===== src/rtl/dl_fwd_pkg.sv =====
`default_nettype none
// ============================================================================
// Module  : dl_fwd_pkg
// Purpose : Shared types for the operand-bypass controller. Holds the
//           mux-select encoding, the X/M/W stage entry layout and the
//           select width.
// Ports   : none (package)
// Revision: 1.0 - initial release
// ============================================================================
package dl_fwd_pkg;

    localparam int FWD_SEL_BITS = 3;
    // Width of the rd field inside a stage entry. The controller's
    // REG_ADDR_BITS parameter must equal this value.
    localparam int FWD_RD_BITS  = 5;

    typedef enum logic [FWD_SEL_BITS-1:0] {
        FWD_RF  = 3'd0,
        FWD_X   = 3'd1,
        FWD_M   = 3'd2,
        FWD_W   = 3'd3,
        FWD_IMM = 3'd4
    } fwd_sel_e;

    typedef struct packed {
        logic                   val;
        logic                   wen;
        logic                   ld;
        logic [FWD_RD_BITS-1:0] rd;
    } fwd_entry_t;

endpackage : dl_fwd_pkg
`default_nettype wire


===== src/rtl/dl_fwd_match.sv =====
`default_nettype none
// ============================================================================
// Module  : dl_fwd_match
// Purpose : Combinational select for one source operand. Picks the
//           youngest in-flight producer of rs (X > M > W), the immediate,
//           or the register file, and flags a winner whose data is not
//           yet available.
// Ports   : rs, rs_use, rs_imm   - source index / read enable / imm select
//           x_ent, m_ent, w_ent  - stage entries
//           sel                  - 3-bit mux select
//           not_rdy              - winning producer is a load still in X
// Revision: 1.0 - initial release
// ============================================================================
module dl_fwd_match
    import dl_fwd_pkg::*;
#(
    parameter int REG_ADDR_BITS = FWD_RD_BITS
) (
    input  logic [REG_ADDR_BITS-1:0] rs,
    input  logic                     rs_use,
    input  logic                     rs_imm,
    input  fwd_entry_t               x_ent,
    input  fwd_entry_t               m_ent,
    input  fwd_entry_t               w_ent,
    output logic [FWD_SEL_BITS-1:0]  sel,
    output logic                     not_rdy
);

    logic w_hit_x;
    logic w_hit_m;
    logic w_hit_w;
    logic w_rs_zero;

    // x0 is hard-wired zero, so an entry with rd=0 never needs a bypass;
    // checking rs against zero once covers that for every stage.
    assign w_rs_zero = (rs == '0);
    assign w_hit_x   = x_ent.val & x_ent.wen & (x_ent.rd == rs);
    assign w_hit_m   = m_ent.val & m_ent.wen & (m_ent.rd == rs);
    assign w_hit_w   = w_ent.val & w_ent.wen & (w_ent.rd == rs);

    always_comb begin
        sel     = FWD_RF;
        not_rdy = 1'b0;
        if (rs_imm) begin
            sel = FWD_IMM;
        end else if (rs_use && !w_rs_zero) begin
            if (w_hit_x) begin
                sel     = FWD_X;
                not_rdy = x_ent.ld;   // load data only exists from M onward
            end else if (w_hit_m) begin
                sel = FWD_M;
            end else if (w_hit_w) begin
                sel = FWD_W;
            end
        end
    end

endmodule : dl_fwd_match
`default_nettype wire


===== src/rtl/dl_fwd_ctrl.sv =====
`default_nettype none
// ============================================================================
// Module  : dl_fwd_ctrl
// Purpose : Operand-bypass controller at the decode/issue boundary. Tracks
//           the destination of the instructions in X, M and W, drives one
//           3-bit operand-mux select per source and raises a load-use stall.
// Ports   : clk, rst (async, active-high)
//           issue_val_i/wen_i/ld_i/rd_i - decode instruction descriptor
//           rs_addr_i/rs_use_i/rs_imm_i - per-source fields, src0 in LSBs
//           ext_stall_i - freeze X/M/W; flush_i - kill decode and X
//           sel_o - mux selects, stall_o - load-use stall
//           x_val_o/m_val_o/w_val_o - stage valids
//           stall_cnt_o - saturating load-use stall counter (only when
//                         DL_FWD_STALL_CNT_EN is defined)
// Revision: 1.0 - initial release
// ============================================================================
module dl_fwd_ctrl
    import dl_fwd_pkg::*;
#(
    parameter int NUM_SRC       = 2,
    parameter int REG_ADDR_BITS = FWD_RD_BITS
) (
    input  logic                             clk,
    input  logic                             rst,
    input  logic                             issue_val_i,
    input  logic                             issue_wen_i,
    input  logic                             issue_ld_i,
    input  logic [REG_ADDR_BITS-1:0]         issue_rd_i,
    input  logic [NUM_SRC*REG_ADDR_BITS-1:0] rs_addr_i,
    input  logic [NUM_SRC-1:0]               rs_use_i,
    input  logic [NUM_SRC-1:0]               rs_imm_i,
    input  logic                             ext_stall_i,
    input  logic                             flush_i,
    output logic [NUM_SRC*FWD_SEL_BITS-1:0]  sel_o,
    output logic                             stall_o,
`ifdef DL_FWD_STALL_CNT_EN
    output logic [31:0]                      stall_cnt_o,
`endif
    output logic                             x_val_o,
    output logic                             m_val_o,
    output logic                             w_val_o
);

    fwd_entry_t             r_x;
    fwd_entry_t             r_m;
    fwd_entry_t             r_w;
    fwd_entry_t             w_dec;
    logic [NUM_SRC-1:0]     w_not_rdy;
    logic [FWD_SEL_BITS-1:0] w_sel [NUM_SRC];

    generate
        for (genvar s = 0; s < NUM_SRC; s++) begin : g_src
            dl_fwd_match #(
                .REG_ADDR_BITS (REG_ADDR_BITS)
            ) u_match (
                .rs      (rs_addr_i[s*REG_ADDR_BITS +: REG_ADDR_BITS]),
                .rs_use  (rs_use_i[s]),
                .rs_imm  (rs_imm_i[s]),
                .x_ent   (r_x),
                .m_ent   (r_m),
                .w_ent   (r_w),
                .sel     (w_sel[s]),
                .not_rdy (w_not_rdy[s])
            );
            // Selects are forced to RF while reset is asserted, even if the
            // decode fields ask for the immediate.
            assign sel_o[s*FWD_SEL_BITS +: FWD_SEL_BITS] = rst ? '0 : w_sel[s];
        end
    endgenerate

    assign stall_o = ~rst & issue_val_i & (|w_not_rdy);

    assign w_dec.val = 1'b1;
    assign w_dec.wen = issue_wen_i;
    assign w_dec.ld  = issue_ld_i;
    assign w_dec.rd  = issue_rd_i;

    // Flush outranks the external stall: a redirect must drain X and M even
    // while the back end is frozen. The W<=M move keeps the older, already
    // committed-path instruction.
    always_ff @(posedge clk or posedge rst) begin
        if (rst) begin
            r_x <= '0;
            r_m <= '0;
            r_w <= '0;
        end else if (flush_i) begin
            r_x <= '0;
            r_m <= '0;
            r_w <= r_m;
        end else if (!ext_stall_i) begin
            r_w <= r_m;
            r_m <= r_x;
            r_x <= (issue_val_i && !stall_o) ? w_dec : '0;
        end
    end

    assign x_val_o = r_x.val;
    assign m_val_o = r_m.val;
    assign w_val_o = r_w.val;

`ifdef DL_FWD_STALL_CNT_EN
    logic [31:0] r_stall_cnt;

    // Only cycles where the stall really cost a decode slot are counted.
    always_ff @(posedge clk or posedge rst) begin
        if (rst) begin
            r_stall_cnt <= '0;
        end else if (issue_val_i && stall_o && !ext_stall_i && !flush_i &&
                     (r_stall_cnt != 32'hFFFF_FFFF)) begin
            r_stall_cnt <= r_stall_cnt + 32'd1;
        end
    end

    assign stall_cnt_o = r_stall_cnt;
`endif

endmodule : dl_fwd_ctrl
`default_nettype wire


===== config.mk =====
export PLATFORM = asap7
export DESIGN_NAME = dl_fwd_ctrl
export DESIGN_NICKNAME = d
export VERILOG_FILES = /design/src/rtl/dl_fwd_pkg.sv /design/src/rtl/dl_fwd_match.sv /design/src/rtl/dl_fwd_ctrl.sv
export SDC_FILE = /design/constraint.sdc
export NUM_CORES = 1
export LEC_CHECK = 0
export BUFFER_PORTS_ARGS = -buffer_cell BUFx4_ASAP7_75t_R
export CAP_MARGIN = 30
export CORE_MARGIN = 1.5
export CORE_UTILIZATION = 38
export CORNER = WC
export DETAILED_ROUTE_END_ITERATION = 6
export PLACE_DENSITY_LB_ADDON = 0.12
export SKIP_LAST_GASP = 1
export SLEW_MARGIN = 20
export SYNTH_ARGS = -nofsm -noshare
export SYNTH_HDL_FRONTEND = slang
export SYNTH_SLANG_ARGS = --single-unit

===== constraint.sdc =====
# times in ps, capacitances in fF
create_clock -name clk -period 540 [get_ports clk]
set_input_delay 108 -clock clk [delete_from_list [all_inputs] [get_ports clk]]
set_output_delay 108 -clock clk [all_outputs]
set_load 3 [all_outputs]

==> flow_metrics.env, run 1 <==
export IMPL_run_status="complete, but fails checks"
export IMPL_failed_checks="setup timing"
export IMPL_number_of_hold_violations_in_the_final_report=0
export IMPL_floorplan_die_area_sq_um=117
export IMPL_dp_hpwl_um=428
export IMPL_synth_simple_gate_area_share_pct=19.1
export IMPL_ys_seq_area_share_pct=35.8
export IMPL_drt_pass1_iter_count=3
export IMPL_totalPowerFinal_mw=0.0795
export IMPL_synth_flop_cell="DFFASRHQNx1_ASAP7_75t_R"
export IMPL_synth_top_cell_by_area="DFFASRHQNx1_ASAP7_75t_R"
export IMPL_fp_dieH_um=10.8
export IMPL_fp_coreArea_sq_um=58.8
export IMPL_final_wirelength_um=518
export IMPL_synthesis_instances=167
export IMPL_track_usage_pct=5.29
export IMPL_route_detailed_vias_per_inst=5.94
export IMPL_cpPeakStageDelay_ps=120
export IMPL_cell_chosen_for_the_clock_root="BUFx2_ASAP7_75t_R"
export IMPL_setup_violations_final=5
export IMPL_global_route_overflow_total=0
export IMPL_timing_critical_path_from_type="register"
export IMPL_placedCellCount=268
export IMPL_p_leak_nw=309
export IMPL_clock_tree_htree_level_count=1
export IMPL_synthArstFlopShare_pct=100
export IMPL_worst_path_dominant_cell_family="simple AND/OR/NAND/NOR gates"
export IMPL_share_of_the_synthesized_area_in_compound_gates_ao_oa_aoi_oai_pct=14.1
export IMPL_routedWlPerCell_um=1.86
export IMPL_globalplace_congestion=0.511
export IMPL_synth_cell_area_sq_um=23.3
export IMPL_finalMaxSlewViolations=0
export IMPL_min_delay_start="issue_rd_i[1]"
export IMPL_netlist_area_leader_share_pct=35.8
export IMPL_cts_tree="done"
export IMPL_final_core_utilization_pct=50.5
export IMPL_cell_by_cell_trace_of_the_critical_path="BUFx3 > XOR2x2 > AND4x1 > AND4x1 > AO21x1 > AND2x2 > BUFx4f"
export IMPL_slew_headroom_pct=50.2
export IMPL_detail_route_drc_violations=0
export IMPL_first_pass_grt_wire_length_um=809
export IMPL_fin_area_sq_um=29.7
export IMPL_critPathKind="register to output pin"
export IMPL_n_antenna_cell=0
export IMPL_detail_route_antenna_nets=0
export IMPL_count_of_buffers_inserted_at_the_top_level_ports=35
export IMPL_number_of_clock_sinks_seen_by_cts=22
export IMPL_yosys_cell_types_count=25
export IMPL_arrival_ps=461
export IMPL_cts_clk_slew_worst_paths_ps=63
export IMPL_p_per_area_nw_per_um2=2680
export IMPL_routed_via_count=1656
export IMPL_yosys_warnings=1
export IMPL_holdBufCountCts=0
export IMPL_critical_path_slowest_cell="DFFASRHQNx1_ASAP7_75t_R"
export IMPL_ys_seq_elements=22
export IMPL_io_pins=36
export IMPL_hold_worst_slack_ps=67.9
export IMPL_final_min_clock_period_ps=569
export IMPL_synthToLayoutAreaGrowth_pct=27.5
export IMPL_crit_path_end_kind="output pin"
export IMPL_finalNetCount=250
export IMPL_postPlaceCellArea_sq_um=28.5
export IMPL_die_width_um=10.8
export IMPL_fin_skew_ps=6.74
export IMPL_vdd_ir_drop_worst_v=0.00101
export IMPL_rsz0062_at_grt="true"
export IMPL_finalWorstSetupSlack_ps=-28.7
export IMPL_final_cells=279
export IMPL_achievable_frequency_mhz=1760
export IMPL_critPathRequiredTime_ps=432
export IMPL_start_util_pct=39.6
export IMPL_tightest_slew_ps=159
export IMPL_r2r_start="r_x[0]"
export IMPL_layout_drive_gt1_share_pct=43.9
export IMPL_initialDrtViolationCount=53
export IMPL_grt_max_degree=24
export IMPL_grt_pass1_vias=1596
export IMPL_synth_area_per_cell_sq_um=0.140
export IMPL_cts_buffers=3
export IMPL_timing_critical_path_buf_inv=2
export IMPL_max_cap_violations=0
export IMPL_hold_path_class="primary input to register"
export IMPL_path_common_cell="AND4x1_ASAP7_75t_R"
export IMPL_totalNegativeSetupSlack_ps=-122
export IMPL_yosys_area_share_xor_xnor_pct=20.3
export IMPL_clockBufferDepth=2
export IMPL_dp_worst_setup_slack_ps=4.33
export IMPL_dominant_combinational_cell_family_by_area_after_synthesis="XOR/XNOR gates"
export IMPL_clkLatencyLatePin_ps=73
export IMPL_synth_adder_area_share_pct=0
export IMPL_worst_path_max_fanout=3
export IMPL_worstSetupStartpoint="r_w[4]"
export IMPL_yosys_top_cells_area="DFFASRHQNx1_ASAP7_75t_R, XNOR2x2_ASAP7_75t_R, XOR2x2_ASAP7_75t_R"
export IMPL_num_rows=28
export IMPL_finalCritPeriodShare_pct=105
## path summary, 6_finish.rpt
path | to | slack [ps] | cells past startpoint
min in group asynchronous | r_w[6] | 95 | 3
max in group asynchronous | r_m[0] | 398 | 3
setup / recovery | sel_o[3] | -29 | 7
hold / removal | r_x[1] | 68 | 2
hold reg to reg | r_x[5] | 100 | 2
setup reg to reg | r_x[4] | 98 | 6
## cells by family (layout without fill, tap and decap cells)
kind of cell / after synthesis / count (layout)
compound gates: 29 / 29
xor+xnor: 29 / 29
buf+inv: 40 / 75
flops: 22 / 22
other cells: 1 / 22
simple gates: 46 / 46
## cells in the final DEF (no fill, tap or decap), types with 3 or more instances in the layout
cell type                instances
BUFx4_ASAP7_75t_R               30
DFFASRHQNx1_ASAP7_75t_R         22
TIEHIx1_ASAP7_75t_R             22
INVx1_ASAP7_75t_R               19
XNOR2x2_ASAP7_75t_R             16
BUFx2_ASAP7_75t_R               12
NAND2x1_ASAP7_75t_R             10
OA211x2_ASAP7_75t_R              9
OR4x1_ASAP7_75t_R                8
XOR2x2_ASAP7_75t_R               8
AO32x1_ASAP7_75t_R               8
BUFx3_ASAP7_75t_R                7
AND3x1_ASAP7_75t_R               6
AOI21x1_ASAP7_75t_R              5
AND2x2_ASAP7_75t_R               5
OR3x1_ASAP7_75t_R                5
XNOR2x1_ASAP7_75t_R              5
NOR2x1_ASAP7_75t_R               5
BUFx6f_ASAP7_75t_R               4
OA21x2_ASAP7_75t_R               3
## registers in the layout, indices dropped and copies added (netlist names)
name and count:
r_x 7, x_val_o 1, w_val_o 1, m_val_o 1
r_w 6, r_m 6
## layer usage
metal	vias up	wire length (um)	track usage (%)
M7	-	0	0
M2	921	201	11.5
M6	0	0	0
M3	78	250	10.5
M5	0	25	2.09
M4	23	41	1.66
M1	634	-	-
## worst reg2reg max path: stages, from the launching register on
cell and delay, ps:
DFFASRHQNx1_ASAP7_75t_R 132, AND2x2_ASAP7_75t_R 48, OR4x1_ASAP7_75t_R 69, OR4x1_ASAP7_75t_R 56, AO21x2_ASAP7_75t_R 44, BUFx2_ASAP7_75t_R 43
AO32x1_ASAP7_75t_R 52
## synthesized netlist by cell type (all sizes together) (6+ instances only)
master and count:
NAND2 10, DFFASRHQN 22, XOR2 8, INV 20
AO32 8, OR4 8, XNOR2 21, OA211 9
BUF 20, AND3 6
## cell type report
cell class	instances	area [sq um]
clock buffers	4	0.394
fillers	313	29.1
inverters	20	0.889
multi-input cells	104	12.5
flip-flops and latches	22	8.34
well taps	56	1.63
tie cells	22	0.962
repair buffers	51	5.03
## where the power goes
part           internal [mW]  leakage, nW  total [mW]  switching (mW)
Sequential            0.0278         45.3      0.0302         0.00231
Combinational         0.0159          257      0.0278          0.0116
Clock                0.00937         6.13      0.0216          0.0122
## repair_timing
item	CTS	global route
gates resized for setup	12	0
setup buffers	7	0
endpoints found under the setup margin	5	5
pin swaps	15	10
endpoints found under the hold margin	0	0
(Power assumes the default switching activity.)
==> inputs of run 2 (changes only) <==
Settings changed: CORE_UTILIZATION 38 to 30, RECOVER_POWER set to 100.
==> flow_metrics.env, run 2 (same netlist as run 1, synthesis figures left out) <==
export IMPL_slew_headroom_pct=62.3
export IMPL_worstSetupStartpoint="r_w[3]"
export IMPL_fp_dieH_um=11.8
export IMPL_n_antenna_cell=0
export IMPL_reg_largest_list="r_x: 7 flops, r_m: 6 flops, r_w: 6 flops"
export IMPL_initialDrtViolationCount=31
export IMPL_arrival_ps=462
export IMPL_io_pins=36
export IMPL_run_status="complete, but fails checks"
export IMPL_worst_r2r_path_depth=6
export IMPL_layout_drive_gt1_share_pct=45.2
export IMPL_cts_clk_slew_worst_paths_ps=61
export IMPL_clockBufferDepth=2
export IMPL_critical_path_slowest_cell="DFFASRHQNx1_ASAP7_75t_R"
export IMPL_holdBufCountCts=0
export IMPL_cell_by_cell_trace_of_the_critical_path="XNOR2x2 > OR4x1 > OR4x1 > OAI21x1 > OA211x2 > BUFx6f"
export IMPL_largest_register="r_x"
export IMPL_finalNetCount=255
export IMPL_finalCritPeriodShare_pct=106
export IMPL_fp_coreArea_sq_um=75.6
export IMPL_crit_reg2reg_capture="r_x[3]"
export IMPL_worst_path_max_fanout=3
export IMPL_cts_buffers=3
export IMPL_worst_path_dominant_cell_family="simple AND/OR/NAND/NOR gates"
export IMPL_timing_critical_path_from_type="register"
export IMPL_floorplan_die_area_sq_um=140
export IMPL_count_of_buffers_inserted_at_the_top_level_ports=35
export IMPL_clkLatencyLatePin_ps=72
export IMPL_r2r_start="r_x[2]"
export IMPL_largest_reg_flops=7
export IMPL_cts_tree="done"
export IMPL_p_per_area_nw_per_um2=2630
export IMPL_route_detailed_vias_per_inst=5.68
export IMPL_num_rows=32
export IMPL_globalplace_congestion=0.547
export IMPL_path_common_cell="OR4x1_ASAP7_75t_R"
export IMPL_global_route_overflow_total=0
export IMPL_critical_path_cell_count=6
export IMPL_grt_pass1_vias=1585
export IMPL_critPathRequiredTime_ps=432
export IMPL_layout_cells_most_common_list="BUFx4_ASAP7_75t_R, BUFx2_ASAP7_75t_R, DFFASRHQNx1_ASAP7_75t_R, TIEHIx1_ASAP7_75t_R, INVx1_ASAP7_75t_R"
export IMPL_combined_flip_flop_and_latch_cell_area_sq_um=8.34
export IMPL_setup_reg_to_reg_worst_slack_ps=99
export IMPL_final_cells=292
export IMPL_final_common_cell="BUFx4_ASAP7_75t_R"
export IMPL_die_width_um=11.8
export IMPL_clock_tree_htree_level_count=1
export IMPL_p_leak_nw=314
export IMPL_start_util_pct=30.8
export IMPL_critPathKind="register to output pin"
export IMPL_hold_worst_slack_ps=63.4
export IMPL_final_min_clock_period_ps=570
export IMPL_first_pass_grt_wire_length_um=857
export IMPL_grt_max_degree=24
export IMPL_number_of_clock_sinks_seen_by_cts=22
export IMPL_max_cap_violations=0
export IMPL_cpPeakStageDelay_ps=112
export IMPL_num_fill_cells=416
export IMPL_routedWlPerCell_um=1.92
export IMPL_crit_path_end_kind="output pin"
export IMPL_fin_skew_ps=6.17
export IMPL_cell_chosen_for_the_clock_root="BUFx2_ASAP7_75t_R"
export IMPL_multi_input_combinational_cell_area_sq_um=12.5
export IMPL_detail_route_drc_violations=0
export IMPL_failed_checks="setup timing"
export IMPL_number_of_hold_violations_in_the_final_report=0
export IMPL_timing_critical_path_buf_inv=1
export IMPL_rsz0062_at_grt="true"
export IMPL_hold_path_class="primary input to asynchronous set/reset pin"
export IMPL_synthToLayoutAreaGrowth_pct=29.8
export IMPL_final_wirelength_um=561
export IMPL_setup_worst_path_end="sel_o[1]"
export IMPL_finalMaxSlewViolations=0
export IMPL_drt_pass1_iter_count=4
export IMPL_setup_violations_final=5
export IMPL_tightest_slew_ps=121
export IMPL_routed_via_count=1659
export IMPL_dp_hpwl_um=471
export IMPL_vdd_ir_drop_worst_v=0.000836
export IMPL_detail_route_antenna_nets=0
export IMPL_finalWorstSetupSlack_ps=-30.0
export IMPL_placedCellCount=275
export IMPL_track_usage_pct=4.99
export IMPL_achievable_frequency_mhz=1750
-- run 2: worst min-delay path by stage --
| stage | from | end |
|---|---|---|
| after CTS | issue_rd_i[1] | r_x[1] |
| after global placement | r_x[5] | r_x[5] |
| after detailed placement | r_x[5] | r_x[5] |
| after floorplan | r_m[2] | r_w[2] |
| final | rst | r_w[6] |
| after global routing | issue_rd_i[1] | r_x[1] |
-- run 2: metal layers --
metal | global-route usage [%] | wire length [um] | vias to the layer above
M3 | 9.88 | 261 | 102
M5 | 1.58 | 19 | 0
M1 | - | - | 644
M2 | 11.2 | 227 | 894
M7 | 0 | 0 | -
M6 | 0 | 0 | 0
M4 | 1.74 | 53 | 19
-- run 2: through the flow --
step           setup slack, ps  total power, mW  instance area (sq um)  setup TNS [ps]  util, %
2_1_floorplan             60.4           0.0498                   24.2               0        -
3_3_place_gp              5.70           0.0573                   28.7               0     37.9
3_5_place_dp              6.40           0.0574                   28.7               0     37.9
4_1_cts                  -32.7           0.0790                   29.7            -140     39.3
5_1_grt                  -43.1           0.0825                   30.2            -193     40.0
6_report                 -30.0           0.0794                   30.2            -115     40.0
-- run 2: power by group --
group	internal, mW	switching, mW	leakage, nW	total [mW]
Combinational	0.0158	0.0117	262	0.0277
Sequential	0.0278	0.00241	45.3	0.0303
Clock	0.00937	0.0120	6.13	0.0214
Total	0.0530	0.0261	314	0.0794
-- run 2: final cells by class --
type / count / share of cell area, %
Timing Repair Buffer: 56 / 17.6
Tap cell: 64 / 6.17
Clock buffer: 4 / 1.30
Sequential cell: 22 / 27.6
Inverter: 20 / 2.94
Tie cell: 22 / 3.18
Multi-Input combinational cell: 104 / 41.2
-- run 2: what timing repair did --
item                                    4_1_cts  5_1_grt
cloned                                        0        0
pin swaps                                    15        6
setup buffers                                 5        8
gates resized for setup                      13        0
endpoints found under the setup margin        5        5
==> inputs of run 3 (changes only) <==
Settings changed: RECOVER_POWER 100 to not set.
==> flow_metrics.env, run 3 (same netlist as run 1, synthesis figures left out) <==
export IMPL_drt_pass1_iter_count=4
export IMPL_relative_contribution_of_combinational_cells_to_total_power_pct=35.0
export IMPL_route_detailed_vias_per_inst=5.67
export IMPL_n_antenna_cell=0
export IMPL_first_pass_grt_wire_length_um=857
export IMPL_io_pins=36
export IMPL_finalCritPeriodShare_pct=106
export IMPL_largest_reg_flops=7
export IMPL_reg_largest_list="r_x: 7 flops, r_m: 6 flops, r_w: 6 flops"
export IMPL_critical_path_cell_count=6
export IMPL_detail_route_drc_violations=0
export IMPL_routedLengthm2_um=226
export IMPL_synthToLayoutAreaGrowth_pct=29.9
export IMPL_grt_pass1_vias=1585
export IMPL_cpPeakStageDelay_ps=112
export IMPL_routed_via_count=1657
export IMPL_layout_cells_most_common_list="BUFx4_ASAP7_75t_R, BUFx2_ASAP7_75t_R, DFFASRHQNx1_ASAP7_75t_R, TIEHIx1_ASAP7_75t_R, INVx1_ASAP7_75t_R"
export IMPL_failed_checks="setup timing"
export IMPL_final_min_clock_period_ps=570
export IMPL_globalplace_congestion=0.547
export IMPL_number_of_clock_sinks_seen_by_cts=22
export IMPL_p_leak_nw=315
export IMPL_routedWlPerCell_um=1.92
export IMPL_final_common_cell="BUFx4_ASAP7_75t_R"
export IMPL_critPathRequiredTime_ps=432
export IMPL_p_per_area_nw_per_um2=2620
export IMPL_worst_r2r_path_depth=6
export IMPL_internal_power_mw=0.0530
export IMPL_cts_buffers=3
export IMPL_worst_path_dominant_cell_family="simple AND/OR/NAND/NOR gates"
export IMPL_die_width_um=11.8
export IMPL_switching_share_pct=32.8
export IMPL_achievable_frequency_mhz=1750
export IMPL_floorplan_die_area_sq_um=140
export IMPL_timing_critical_path_from_type="register"
export IMPL_fp_dieH_um=11.8
export IMPL_m4WireLength_um=53
export IMPL_rsz0062_at_grt="true"
export IMPL_num_fill_cells=414
export IMPL_final_core_utilization_pct=40.0
export IMPL_max_cap_violations=0
export IMPL_arrival_ps=462
export IMPL_grt_max_degree=24
export IMPL_fp_coreArea_sq_um=75.6
export IMPL_num_rows=32
export IMPL_power_clock_fraction_pct=26.9
export IMPL_path_common_cell="OR4x1_ASAP7_75t_R"
export IMPL_detail_route_antenna_nets=0
export IMPL_fin_skew_ps=6.13
export IMPL_clock_tree_htree_level_count=1
export IMPL_layout_drive_gt1_share_pct=45.2
export IMPL_track_usage_pct=4.99
export IMPL_timing_critical_path_buf_inv=1
export IMPL_count_of_buffers_inserted_at_the_top_level_ports=35
export IMPL_final_wirelength_um=561
export IMPL_largest_register="r_x"
export IMPL_setup_violations_final=5
export IMPL_finalNetCount=255
export IMPL_crit_path_end_kind="output pin"
export IMPL_global_route_overflow_total=0
export IMPL_cts_clk_slew_worst_paths_ps=61
export IMPL_finalWorstSetupSlack_ps=-29.9
export IMPL_final_cells=292
export IMPL_share_seq_of_total_power_pct=38.1
export IMPL_worst_path_max_fanout=3
export IMPL_cts_tree="done"
export IMPL_run_status="complete, but fails checks"
export IMPL_switchingPower_mw=0.0261
export IMPL_initialDrtViolationCount=31
export IMPL_tightest_slew_ps=119
export IMPL_slew_headroom_pct=62.7
export IMPL_critical_path_slowest_cell="DFFASRHQNx1_ASAP7_75t_R"
export IMPL_hold_path_class="primary input to asynchronous set/reset pin"
export IMPL_finalMaxSlewViolations=0
export IMPL_cell_chosen_for_the_clock_root="BUFx2_ASAP7_75t_R"
export IMPL_placedCellCount=275
export IMPL_totalNegativeSetupSlack_ps=-115
export IMPL_dr_wl_m3_um=261
export IMPL_clkLatencyLatePin_ps=72
export IMPL_number_of_hold_violations_in_the_final_report=0
export IMPL_dp_hpwl_um=471
export IMPL_critPathKind="register to output pin"
export IMPL_vdd_ir_drop_worst_v=0.000836
export IMPL_clockBufferDepth=2
export IMPL_cell_by_cell_trace_of_the_critical_path="XNOR2x2 > OR4x1 > OR4x1 > OAI21x1 > OA211x2 > BUFx6f"
export IMPL_start_util_pct=30.8
## run 3: cell types whose count changed in the layout (fill, tap and decap cells not counted)
cell and delta:
BUFx3_ASAP7_75t_R +2, BUFx2_ASAP7_75t_R -2
## run 3: area by class of cell
class / instances / area (sq um) / share of cell area (%)
Multi-Input combinational cell: 104 / 12.5 / 41.2
Sequential cell: 22 / 8.34 / 27.6
Timing Repair Buffer: 56 / 5.35 / 17.7
Tap cell: 64 / 1.87 / 6.17
Tie cell: 22 / 0.962 / 3.18
Inverter: 20 / 0.889 / 2.94
Clock buffer: 4 / 0.394 / 1.30
## run 3: power groups by stage
stage               Sequential, mW  Clock (mW)  Combinational (mW)
floorplan                   0.0310           0              0.0188
global placement            0.0313           0              0.0260
detailed placement          0.0313           0              0.0261
CTS                         0.0304      0.0216              0.0271
global route                0.0305      0.0230              0.0291
finish                      0.0303      0.0214              0.0278
## run 3: worst paths after layout
| kind | startpoint | to | slack (ps) |
|---|---|---|---|
| setup / recovery | r_w[3] | sel_o[1] | -30 |
| hold reg to reg | r_x[5] | r_x[5] | 108 |
| max in group asynchronous | rst | r_x[1] | 344 |
| hold / removal | rst | r_w[6] | 63 |
| setup reg to reg | r_x[2] | r_x[3] | 99 |
| min in group clk | issue_rd_i[0] | r_x[0] | 69 |
## run 3: through the flow
stage          hold slack, ps  power [mW]  area, sq um  setup slack (ps)
3_3_place_gp              104      0.0573         28.7              5.70
4_1_cts                  66.0      0.0790         29.7             -32.7
6_report                 63.5      0.0794         30.3             -29.9
5_1_grt                  60.8      0.0826         30.3             -43.1
3_5_place_dp              108      0.0574         28.7              6.40
2_1_floorplan            97.6      0.0498         24.2              60.4
## run 3: routing by layer
metal / GRT usage, % / vias to the layer above / share of wire [%]
M2: 11.2 / 892 / 40
M5: 1.58 / 0 / 3.4
M7: 0 / - / 0
M1: - / 644 / -
M3: 9.88 / 102 / 47
M4: 1.74 / 19 / 9.4
M6: 0 / 0 / 0
## run 3: timing repair
item                                    CTS  global route
setup buffers                             5             8
gates resized for setup                  13             0
hold buffers                              0             0
pin swaps                                15             6
endpoints found under the setup margin    5             5
cloned                                    0             0
